--- src/rtl/cle_seq_unlock.sv ---
// Bus-snooping key-sequence unlock detector for the card-select window.
// Optional lockout after repeated bad keys: define CLE_LOCKOUT_EN.
module cle_seq_unlock #(
  parameter int                     ADDR_W   = 14,
  parameter logic [1:0]             WIN      = 2'b01,
  parameter int                     KEY_LSB  = 4,
  parameter int                     KEY_W    = 4,
  parameter int                     DEPTH    = 4,
  parameter logic [DEPTH*KEY_W-1:0] KEYS     = 16'h5A3C,
  parameter logic [7:0]             STAT     = 8'hA5,
  parameter int                     MAX_FAIL = 3,
  parameter int                     LOCK_ACC = 15
) (
  input  logic              clk,
  input  logic              rst_n,
  input  logic              sser_n,
  input  logic [ADDR_W-1:0] ba,
  input  logic              br_w,
  input  logic              oe_n,
  output logic [3:0]        st_n,
  output logic              st_oe,
  output logic              sdrd,
  output logic              sdrd_oe,
  output logic              unlocked
);

  localparam int SW = 3;

  typedef enum logic [1:0] {
    IDLE = 2'd0,
    SEQ  = 2'd1,
    UNLK = 2'd2,
    LOCK = 2'd3
  } state_t;

  state_t          state_q, state_d;
  logic [SW-1:0]   step_q, step_d;
  logic            hit, hit_q, acc;
  logic [KEY_W-1:0] kf, cur_key, key0, klast;
  logic            last;
  logic [1:0]      code;
  logic            lock;
  logic            unused_ok;

`ifdef CLE_LOCKOUT_EN
  localparam int FW = $clog2(MAX_FAIL + 1);
  localparam int LW = $clog2(LOCK_ACC + 1);
  logic [FW-1:0] fail_q, fail_d;
  logic [LW-1:0] lcnt_q, lcnt_d;
`endif

  assign hit = ~sser_n & (ba[ADDR_W-1:ADDR_W-2] == WIN) & br_w;
  assign acc = hit & ~hit_q;
  assign kf  = ba[KEY_LSB+KEY_W-1:KEY_LSB];
  assign key0  = KEYS[KEY_W-1:0];
  assign klast = KEYS[(DEPTH-1)*KEY_W +: KEY_W];
  assign last  = (step_q == SW'(DEPTH - 1));
  assign unused_ok = ^{ba, 32'(MAX_FAIL), 32'(LOCK_ACC)};

  always_comb begin
    cur_key = key0;
    for (int i = 0; i < DEPTH; i++)
      if (step_q == SW'(i)) cur_key = KEYS[i*KEY_W +: KEY_W];
  end

  always_ff @(posedge clk or negedge rst_n) begin
    if (!rst_n) begin
      state_q <= IDLE;
      step_q  <= '0;
      hit_q   <= 1'b0;
`ifdef CLE_LOCKOUT_EN
      fail_q  <= '0;
      lcnt_q  <= '0;
`endif
    end else begin
      state_q <= state_d;
      step_q  <= step_d;
      hit_q   <= hit;
`ifdef CLE_LOCKOUT_EN
      fail_q  <= fail_d;
      lcnt_q  <= lcnt_d;
`endif
    end
  end

  always_comb begin
    state_d = state_q;
    step_d  = step_q;
`ifdef CLE_LOCKOUT_EN
    fail_d  = fail_q;
    lcnt_d  = lcnt_q;
`endif
    if (acc) begin
      unique case (state_q)
        IDLE, SEQ: begin
          if (kf == cur_key) begin
            if (last) begin
              state_d = UNLK;
              step_d  = '0;
`ifdef CLE_LOCKOUT_EN
              fail_d  = '0;
`endif
            end else begin
              state_d = SEQ;
              step_d  = step_q + SW'(1);
            end
          end else if (kf == key0) begin
            state_d = SEQ;
            step_d  = SW'(1);
          end else begin
            state_d = IDLE;
            step_d  = '0;
`ifdef CLE_LOCKOUT_EN
            fail_d  = fail_q + FW'(1);
            if (fail_q == FW'(MAX_FAIL - 1)) begin
              state_d = LOCK;
              lcnt_d  = LW'(LOCK_ACC);
            end
`endif
          end
        end
        UNLK: begin
          if (kf == klast) state_d = IDLE;
        end
        LOCK: begin
`ifdef CLE_LOCKOUT_EN
          // keys are ignored; only the access count matters here
          if (lcnt_q <= LW'(1)) begin
            state_d = IDLE;
            lcnt_d  = '0;
            fail_d  = '0;
          end else begin
            lcnt_d  = lcnt_q - LW'(1);
          end
`else
          state_d = IDLE;
`endif
        end
        default: state_d = IDLE;
      endcase
    end
  end

  assign unlocked = (state_q == UNLK);
  assign lock     = (state_q == LOCK);
  assign code     = (step_q > SW'(3)) ? 2'd3 : step_q[1:0];
  assign st_n     = ~{unlocked, lock, code};
  assign st_oe    = ~oe_n;
  assign sdrd     = STAT[step_q];
  assign sdrd_oe  = hit & ~unlocked;

endmodule

--- config.mk ---
export PLATFORM = ihp-sg13g2
export DESIGN_NAME = cle_seq_unlock
export DESIGN_NICKNAME = d
export VERILOG_FILES = /design/src/rtl/cle_seq_unlock.sv
export SDC_FILE = /design/constraint.sdc
export NUM_CORES = 1
export LEC_CHECK = 0
export BUFFER_PORTS_ARGS = -buffer_cell sg13g2_buf_2
export CORE_AREA = 20 20 83 86
export CTS_CLUSTER_SIZE = 4
export DETAILED_ROUTE_END_ITERATION = 10
export DIE_AREA = 0 0 103 106
export HOLD_SLACK_MARGIN = 0.05
export SYNTH_ARGS = -nofsm -noshare
export SYNTH_HDL_FRONTEND = slang
export SYNTH_SLANG_ARGS = --single-unit
--- constraint.sdc ---
create_clock -name clk -period 0.9 [get_ports clk]
set_input_delay 0 -clock clk [delete_from_list [all_inputs] [get_ports clk]]
set_output_delay 0 -clock clk [all_outputs]
set_load 0.02 [all_outputs]
# After elaboration in Yosys (flattened, before gate mapping)
# Memory sizes are Yosys's and may differ from the RTL's.
# Cells that the tools add are included.
totals:
  memories: 1
  elab_cells: 44
  inputBits: 19
  mem_bits_ro: 8
  output_inout_bits: 8
  ff_bits: 6
mem_list:
  columns: ["name", "words", "word_bits", "read_ports", "rd_ports_with_merged_regs", "write_ports", "line", "source"]
  rows:
  - ["(name not given)", 8, 1, 1, 0, 0, "149", "assign sdrd = STAT[step_q];"]
classes:
  magnitude_cmp: 2
  reduce_logical: 4
  addsub: 1
  mux: 13
  eq_ne: 11
  n_bitwise: 9
ops:
  columns: ["op", "count"]
  rows:
  - ["4-bit two-way mux", 3]
  - ["2-bit two-way mux", 4]
  - ["3-bit by 2-bit == test with 1-bit output (second input constant)", 2]
  - ["3-bit two-way mux", 2]
  - ["2-bit one-hot mux with 3 select lines", 1]
  - ["1-bit bitwise AND", 4]
  - ["2-bit by 1-bit == test with 1-bit output (second input constant)", 2]
  - ["2-bit == test (second input constant)", 2]
  - ["4-bit by 3-bit == test with 1-bit output (second input constant)", 1]
  - ["4-bit == test", 1]
  - ["4-bit == test (second input constant)", 1]
  - ["3-bit by 4-bit less-than comparator with 1-bit output (second input constant)", 1]
  - ["1-bit inverter", 4]
  - ["4-bit inverter", 1]
  - ["2-bit AND reduction", 2]
  - ["3-bit by 1-bit adder with 3-bit output (second input constant)", 1]
  - ["3-bit by 1-bit == test with 1-bit output (second input constant)", 1]
  - ["3-bit by 2-bit greater-than comparator with 1-bit output (second input constant)", 1]
  - ["1-bit two-way mux", 3]
  - ["2-bit logical NOT", 1]
  - ["2-bit by 1-bit != test with 1-bit output (second input constant)", 1]
  - ["2-bit OR reduction", 1]

# Longest topological paths before layout
# Gate-level depths: netlist of the first run.
logic_depth:
  ltp_word: 7
  depth_mapped: 5
  ltp_nobuf: 4

# Least setup slack after synthesis of the first run
# Ideal clock, no wire load.
synth_path:
  path_type: "flip-flop to flip-flop"
  start: "reg step_q[2]"
  end: "reg state_q[0]"
  slack_ps: -19
  t_arrival_ps: 804
  period_less_slack_ps: 919
  path_stages_with_launch: 6
  path_buffers: 1
  setup_time_ps: 116
  t_required_ps: 784
  cell_sequence: "dfrbpq_1 buf_2 nor2_1 nand3_1 a221oi_1 or3_1"
synth_between:
  elab_chain_len: 7
  elab_cells_between_ends: 10
  cone_classes: "4 x eq/ne; 6 x mux"
synth_lines:
  columns: ["element", "line", "source"]
  rows:
  - ["start, declared", "37", "logic [SW-1:0] step_q, step_d;"]
  - ["start signal, assigned", "77", "step_q <= step_d;"]
  - ["3-bit by 1-bit == test with 1-bit output", "63", "if (step_q == SW'(i)) cur_key = KEYS[i*KEY_W +: KEY_W];"]
  - ["4-bit two-way mux (3 in a row)", "63", null]
  - ["4-bit == test", "96", "if (kf == cur_key) begin"]
  - ["2-bit two-way mux (*)", "96", null]
  - ["2-bit one-hot mux with 3 select lines (*)", "94", "unique case (state_q)"]
  - ["end signal, assigned", "76", "state_q <= state_d;"]
  - ["end, declared", "36", "state_t state_q, state_d;"]
# Mark *: on every way between the ends. The rest lies on a longest branch, timed or not.
# A chain may end at the register's enable or synchronous reset.

# Final worst setup path of the first run
layout_path:
  start: "reg step_q[0]"
  end: "reg state_q[0]"
# Same word-level chain as after synthesis.

==> impl_metrics.csv, run 1 <==
group,metric,value,unit
status,status,"finished, violations left",
status,violations,"setup timing",
setup_path,end_kind,"register",
logic_synthesis,ys_ff_latch,6,
final_layout,final_common_cell,"buf_2",
setup_path,critical_path_peak_fanout,3,
global_routing,antenna_found_initial,0,
final_layout,layout_common_cells,"24 x buf_2, 7 x nand2_1, 7 x buf_1",
route,wirelength,1860,um
final_layout,antenna_cells,0,
final_layout,drive_gt1_share,31.2,%
logic_synthesis,yosysTopAreaCell,"dfrbpq_1",
sta,skew,0.00579,ns
route,antenna_left,0,
setup_path,start_kind,"register",
floorplan,die_area,10900,um^2
clock_network,cts.sinks,6,
route,first_pass_iters,4,
sta,fin_crit_sh,101,%
place,post-place-ws,-0.0141,ns
clock_network,cts_setup_buffers,0,
worst_hold_path,min_path_type,"in -> async",
global_routing,grt_pass1_vias,492,
sta,max_freq,1100,MHz
logic_synthesis,ys_warn_count,1,
logic_synthesis,ys_seq_area_share,32.1,%
floorplan,die_h,106,um
logic_synthesis,synthTopCellsByArea,"dfrbpq_1 32%, mux2_1 6.0%, nand2_1 5.6%",
setup_path,critical_path.max_stage_delay,0.20,ns
route,vias,484,
logic_synthesis,netlist_area,914,um^2
sta,drv_fanout,0,
setup_path,slowest_stage,"or4_1",
logic_synthesis,syn_inst,64,
pwr,leakage,164,nW
clock_network,clk_pin_slew,0.04,ns
clock_network,clock_latency,0.15,ns
route,drc,0,
final_layout,fin_cells,93,
sta,slew_headroom,91.2,%
global_routing,grt_max_degree,9,
floorplan,die_x,103,um
global_routing,overflow,0,
setup_path,crit_type,"reg -> reg",
job,cap_violations,0,
global_routing,grt_pass1_wl,2970,um
route,viasPerCell,5.20,
pwr,peakVddDrop,10.0,mV
sta,tightest_slew,0.220,ns
logic_synthesis,synth_cell_types,22,
global_routing,grt.total_usage,2.53,%
floorplan,taps,0,
floorplan,num_rows,16,
floorplan,core-area,3770,um^2
floorplan,start_util,24.2,%
floorplan,ios,27,
place,io_buffers,18,
logic_synthesis,synth_nets,83,
setup_path,crit_chain,"xnor2_1, or4_1, a221oi_1, or3_1",
place,place_area,1100,um^2
clock_network,numCtsBuffers,3,
sta,rsz0062_at_grt,"yes",
sta,timing.final.hold_violations,0,
clock_network,cts_tree,"built",
setup_path,crit_start,"step_q[0]",
clock_network,h-tree-depth,1,
setup_path,critPathRequiredTime,0.93,ns
sta,final_max_slew_viol_count,0,
sta,setup_ws,-0.00618,ns
setup_path,critPathArrivalTime,0.94,ns
route,wl_per_cell,20.0,um
setup_path,worstReg2RegStart,"step_q[0]",
clock_network,cts_buffer_depth,2,
place,dp_cells,89,
clock_network,hold_buffers,0,
clock_network,root_buffer,"buf_2",
final_layout,nets,113,
route,first_iter_violations,26,
final_layout,area_growth,24.6,%
pwr,powerDensity,703,nW/um^2
logic_synthesis,synth_top_area_share,32.1,%
sta,post-route-min-period,0.906,ns
logic_synthesis,synth.avg_cell_area,14.3,um^2
final_layout,postLayoutCellArea,1140,um^2
sta,setup_viol,2,
place,post-dp-hpwl,1620,um
place,place.gp.congestion,0.497,
[metal layers]
metal,vias up,global-route usage [%],wire [um]
Metal1,284,-,-
Metal2,198,6.62,1090
Metal3,2,3.92,765
Metal4,0,0,2
Metal5,-,0,0
[flip-flops by register name, summed over array words and instances (netlist names)]
signal,count
step_q,3
state_q,2
hit_q,1
[worst max-delay path, delay by kind of cell (launching register included)]
kind            cells  cell delay, ns
simple gates        2            0.32
flops               1            0.19
compound gates      1            0.18
xor+xnor            1            0.11
[metrics by stage]
step | util [%] | power, mW | TNS [ns] | hold WS, ns
after global placement | 29.0 | 0.657 | -0.0124 | 0.167
after CTS | 30.1 | 0.807 | -0.0147 | 0.0756
final | 30.2 | 0.801 | -0.00652 | 0.0752
after floorplan | - | 0.605 | -0.00469 | 0.0543
after detailed placement | 29.0 | 0.663 | -0.0175 | 0.169
after global routing | 30.2 | 0.846 | -0.255 | 0.0801
[logic make-up after synthesis]
group | Yosys count | synth area share, %
simple gates | 37 | 39.3
flops | 6 | 32.1
buf+inv | 7 | 8.93
xor+xnor | 2 | 3.17
mux | 3 | 5.95
compound gates | 9 | 10.5
[cell type report]
cell class / instances / area (um^2)
clock buffer: 4 / 34.5
fill: 279 / 2630
inverter: 5 / 27.2
multi-input combinational: 51 / 546
sequential: 6 / 298
timing repair buffer: 27 / 234
[cell usage after synthesis (all sizes together)]
master / number
buf: 2
nor2: 3
nand2b: 5
nor3: 2
mux2: 3
a22oi: 2
a221oi: 2
inv: 5
or3: 3
nor2b: 4
nand2: 7
or2: 3
and2: 3
nand3: 2
dfrbpq: 6
nand4: 1
xnor2: 2
a21oi: 1
nor4: 1
or4: 3
o21ai: 4
[power breakdown]
part	switching, mW	internal [mW]
Combinational	0.129	0.124
Clock	0.0582	0.0778
Sequential	0.0199	0.391
Total	0.208	0.593
[what timing repair did]
item                                    CTS  global route
pin swaps                                 0             2
endpoints found under the setup margin    3             5
resized for setup                         3             1
[final timing paths]
kind                                   end  slack (ns)  cells past startpoint
min in group clk                     hit_q        0.08                      3
max in group asynchronous        step_q[1]        0.80                      1
worst min register to register   step_q[2]        0.34                      2
worst max register to register  state_q[0]      -0.006                      4
worst min-delay path            state_q[0]        0.08                      1
worst max-delay path            state_q[0]      -0.006                      4
Note: power is estimated with default switching activity, not from simulation.
==> inputs of run 2 (changes only) <==
==> constraint.sdc (replaced) <==
create_clock -name clk -period 0.85 [get_ports clk]
set_input_delay 0 -clock clk [delete_from_list [all_inputs] [get_ports clk]]
set_output_delay 0 -clock clk [all_outputs]
set_load 0.02 [all_outputs]
==> run 2 against run 1 <==
  * The flow still finishes with violations (setup timing)
  * Register-to-register slack worse by 0.05 ns
  * Flip-flop and latch count stayed put
  * Total power is 10% higher
  * Wire length is 9.9% higher
  * Cell area is 4.9% higher
  * Clock power is 9% higher
  * Core utilization is 1.5 points higher
  * First-iteration DRC count is 77% higher
  * Clock skew is 0.0051 ns lower
  * Sequential power is 4.9% higher
  * Combinational power is 19% higher
==> impl_metrics.csv, run 2 (same netlist as run 1, synthesis figures left out) <==
group,metric,value,unit
setup_path,critPathRequiredTime,0.88,ns
clock_network,cts_tree,"built",
clock_network,clk_pin_slew,0.04,ns
sta,setup_viol,3,
place,dp_cells,92,
sta,fin_crit_sh,106,%
clock_network,h-tree-depth,1,
global_routing,grt_pass1_vias,541,
sta,setup_ws,-0.0542,ns
floorplan,core-area,3770,um^2
floorplan,die_x,103,um
global_routing,antenna_found_initial,0,
final_layout,regArea,301,um^2
global_routing,grt_max_degree,7,
setup_path,endpoint,"step_q[1]",
final_layout,largest-register,"step_q",
clock_network,hold_buffers,0,
pwr,powerDensity,737,nW/um^2
setup_path,worstReg2RegStart,"step_q[0]",
final_layout,utilization,31.7,%
floorplan,taps,0,
floorplan,num_rows,16,
setup_path,critPathArrivalTime,0.93,ns
final_layout,layout_common_cells,"23 x buf_2, 9 x buf_1, 7 x nand2_1",
place,post-place-ws,-0.0283,ns
clock_network,cts_buffer_depth,2,
clock_network,clock_latency,0.14,ns
sta,timing.setup.tns,-0.101,ns
clock_network,root_buffer,"buf_2",
pwr,leakage,161,nW
final_layout,postLayoutCellArea,1200,um^2
final_layout,nets,116,
setup_path,r2r_cells,4,
route,viasPerCell,5.51,
setup_path,end_kind,"register",
final_layout,area_growth,30.8,%
sta,tightest_slew,0.238,ns
clock_network,cts_setup_buffers,0,
final_layout,final_common_cell,"buf_2",
setup_path,start_kind,"register",
route,first_pass_iters,4,
status,violations,"setup timing",
clock_network,cts.sinks,6,
floorplan,ios,27,
setup_path,crit_start,"step_q[0]",
floorplan,start_util,24.2,%
sta,skew,0.000706,ns
sta,timing.final.hold_violations,0,
sta,slew_headroom,90.5,%
final_layout,antenna_cells,0,
global_routing,overflow,0,
sta,final_max_slew_viol_count,0,
route,first_iter_violations,46,
setup_path,r2r_end,"step_q[1]",
worst_hold_path,min_path_type,"in -> async",
route,drc,0,
route,vias,529,
route,wirelength,2050,um
final_layout,largestRegisters,"step_q x3, state_q x2, hit_q x1",
place,io_buffers,18,
sta,drv_fanout,0,
final_layout,drive_gt1_share,35.4,%
final_layout,largest_reg_flops,3,
global_routing,grt.total_usage,2.71,%
final_layout,multi_input_area,553,um^2
sta,max_freq,1110,MHz
place,post-dp-hpwl,1740,um
setup_path,critical_path_peak_fanout,3,
floorplan,die_area,10900,um^2
sta,post-route-min-period,0.904,ns
sta,rsz0062_at_grt,"yes",
status,status,"finished, violations left",
place,place_area,1140,um^2
global_routing,grt_pass1_wl,3150,um
route,wl_per_cell,21.3,um
route,antenna_left,0,
setup_path,crit_type,"reg -> reg",
clock_network,numCtsBuffers,3,
setup_path,reg2reg_setup_slack,-0.05,ns
sta,hold_slack,0.0884,ns
final_layout,fin_cells,96,
pwr,power,0.881,mW
pwr,peakVddDrop,8.35,mV
place,place.gp.congestion,0.498,
floorplan,die_h,106,um
final_layout,fillCellCount,277,
job,cap_violations,0,
run 2: what timing repair did:
action	in CTS	in global routing
gates resized for setup	2	6
endpoints found under the setup margin	4	5
pin swaps	1	1
endpoints found under the hold margin	0	0
run 2: cell type report:
type,instances,area share (%)
multi-input combinational,51,46.3
sequential,6,25.2
timing repair buffer,30,23.2
clock buffer,4,2.88
inverter,5,2.43
run 2: critical path: stages (launching register included):
cell	delay (ns)
dfrbpq_2	0.19
xnor2_1	0.10
or4_1	0.19
a221oi_1	0.17
mux2_1	0.13
run 2: where the power goes:
| group | total (mW) | switching [mW] | internal (mW) |
|---|---|---|---|
| Sequential | 0.431 | 0.0161 | 0.415 |
| Combinational | 0.302 | 0.150 | 0.152 |
| Clock | 0.148 | 0.0657 | 0.0825 |
run 2: metal layers:
metal / track usage (%) / vias up / wire length [um]
Metal3: 4.48 / 14 / 858
Metal5: 0 / - / 0
Metal2: 6.67 / 224 / 1130
Metal4: 0 / 0 / 61
Metal1: - / 291 / -
run 2: worst min path at each step:
stage,endpoint,slack (ns),cells after the start
CTS,step_q[2],0.09,1
floorplan,st_oe,0.05,1
global placement,st_oe,0.17,3
finish,step_q[2],0.09,1
global route,step_q[2],0.08,1
detailed placement,st_oe,0.17,3
==> inputs of run 3 (changes only) <==
--- a/config.mk
+++ b/config.mk
@@ -7,6 +7,7 @@
 export LEC_CHECK = 0
 export BUFFER_PORTS_ARGS = -buffer_cell sg13g2_buf_2
 export CORE_AREA = 20 20 83 86
+export CTS_BUF_LIST = sg13g2_buf_4 sg13g2_buf_8 sg13g2_buf_16
 export CTS_CLUSTER_SIZE = 4
 export DETAILED_ROUTE_END_ITERATION = 10
 export DIE_AREA = 0 0 103 106
==> run 3 against run 2 <==
  * The flow still finishes with violations (setup timing)
  * Maximum frequency grew 1.0%
  * Flip-flop and latch count stayed put
  * Core utilization rose by 0.34 points
  * Critical path depth stayed put
  * Cell area up 1.1%
  * Combinational power about the same
  * Global-route usage is the same
  * Clock skew is 0.00062 ns lower
  * Count of clock-buffer cells in the layout fell by 1
  * Total power increased by 6.3%
  * Sequential share of layout area is 0.41 points lower
  * Critical path type unchanged
  * Highest routed layer unchanged
==> impl_metrics.csv, run 3 (same netlist as run 1, synthesis figures left out) <==
group,metric,value,unit
global_routing,antenna_found_initial,0,
route,wl_metal4,65,um
setup_path,critPathRequiredTime,0.89,ns
route,first_pass_iters,4,
global_routing,overflow,0,
route,metal3_length,872,um
place,post-dp-hpwl,1740,um
floorplan,die_x,103,um
setup_path,critical_path.max_stage_delay,0.19,ns
route,antenna_left,0,
setup_path,critical_path_peak_fanout,3,
pwr,powerDensity,776,nW/um^2
setup_path,end_kind,"register",
final_layout,largest-register,"step_q",
setup_path,reg2reg_setup_slack,-0.05,ns
global_routing,grt.total_usage,2.71,%
sta,tightest_slew,0.240,ns
route,wl_per_cell,21.4,um
final_layout,antenna_cells,0,
status,status,"finished, violations left",
sta,timing.setup.tns,-0.0885,ns
sta,post-route-min-period,0.895,ns
sta,slew_headroom,90.4,%
setup_path,path_buf_inv,0,
setup_path,start_kind,"register",
final_layout,nets,116,
floorplan,die_h,106,um
sta,max_freq,1120,MHz
final_layout,fillCellCount,276,
sta,setup_viol,2,
clock_network,h-tree-depth,1,
status,violations,"setup timing",
floorplan,ios,27,
floorplan,die_area,10900,um^2
sta,setup_ws,-0.0453,ns
route,vias,533,
final_layout,drive_gt1_share,34.4,%
place,io_buffers,18,
worst_hold_path,min_path_type,"in -> async",
clock_network,cts_buffer_depth,2,
clock_network,clk_pin_slew,0.03,ns
pwr,peakVddDrop,8.35,mV
final_layout,utilization,32.0,%
clock_network,clock_latency,0.16,ns
sta,skew,0.0000880,ns
place,place_area,1140,um^2
setup_path,crit_type,"reg -> reg",
sta,drv_fanout,0,
clock_network,numCtsBuffers,3,
floorplan,core-area,3770,um^2
global_routing,grt_max_degree,7,
floorplan,taps,0,
sta,rsz0062_at_grt,"yes",
pwr,power,0.937,mW
sta,timing.final.hold_violations,0,
global_routing,grt_pass1_vias,541,
final_layout,largestRegisters,"step_q x3, state_q x2, hit_q x1",
route,first_iter_violations,35,
final_layout,area_growth,32.1,%
clock_network,root_buffer,"buf_4",
route,wirelength,2060,um
setup_path,cp_top_family,"flip-flops",
final_layout,final_common_cell,"buf_2",
sta,final_max_slew_viol_count,0,
route,wirelength_metal2,1120,um
setup_path,critPathArrivalTime,0.94,ns
setup_path,crit_chain,"xnor2_1, or4_1, a221oi_1, mux2_1",
floorplan,num_rows,16,
pwr,leakage,161,nW
clock_network,cts.sinks,6,
final_layout,postLayoutCellArea,1210,um^2
job,cap_violations,0,
final_layout,largest_reg_flops,3,
sta,fin_crit_sh,105,%
setup_path,slowest_stage,"dfrbpq_2",
floorplan,start_util,24.2,%
global_routing,grt_pass1_wl,3180,um
sta,hold_slack,0.0755,ns
route,viasPerCell,5.55,
place,place.gp.congestion,0.498,
final_layout,layout_common_cells,"20 x buf_2, 8 x buf_1, 7 x nand2_1",
clock_network,cts_tree,"built",
route,drc,0,
run 3: changes by cell type in the layout (fill, tap and decap cells not counted), sizes merged:
cell	previous run	this run
inv	5	6
buf	34	33
run 3: area by class of cell:
type	count	area, um^2	area share, %
Sequential cell	6	299	24.8
Timing Repair Buffer	30	278	23.0
Multi-Input combinational cell	51	553	45.8
Clock buffer	3	43.5	3.60
Inverter	5	29.0	2.40
Clock inverter	1	5.44	0.450
run 3: worst paths after layout:
| path | startpoint | endpoint | cells past startpoint |
|---|---|---|---|
| worst max-delay path | step_q[0] | step_q[1] | 4 |
| worst min-delay path | rst_n | step_q[2] | 1 |
| worst max register to register | step_q[0] | step_q[1] | 4 |
| worst min register to register | step_q[2] | step_q[2] | 2 |
| max in group asynchronous | rst_n | step_q[0] | 1 |
| min in group clk | ba[12] | hit_q | 3 |
run 3: what timing repair did:
| action | in CTS | in global routing |
|---|---|---|
| hold buffers | 0 | 0 |
| setup buffers | 0 | 0 |
| pin swaps | 2 | 0 |
| gates cloned | 0 | 0 |
| setup endpoints to repair | 4 | 5 |
| gates resized for setup | 2 | 5 |
run 3: power by group:
group | internal (mW) | switching, mW
registers | 0.416 | 0.0158
clock network | 0.132 | 0.0721
logic | 0.152 | 0.150
run 3: stage by stage:
step	std cells	setup slack, ns
6_report	96	-0.0453
5_1_grt	96	-0.0920
4_1_cts	96	-0.0358
3_5_place_dp	92	-0.0283
3_3_place_gp	92	-0.0405
2_1_floorplan	64	-0.0547
run 3: layer usage:
metal / GRT usage [%] / share of wire (%) / vias to the layer above
Metal5: 0 / 0 / -
Metal4: 0 / 3.2 / 0
Metal3: 4.38 / 42 / 14
Metal2: 6.80 / 54 / 226
Metal1: - / - / 293
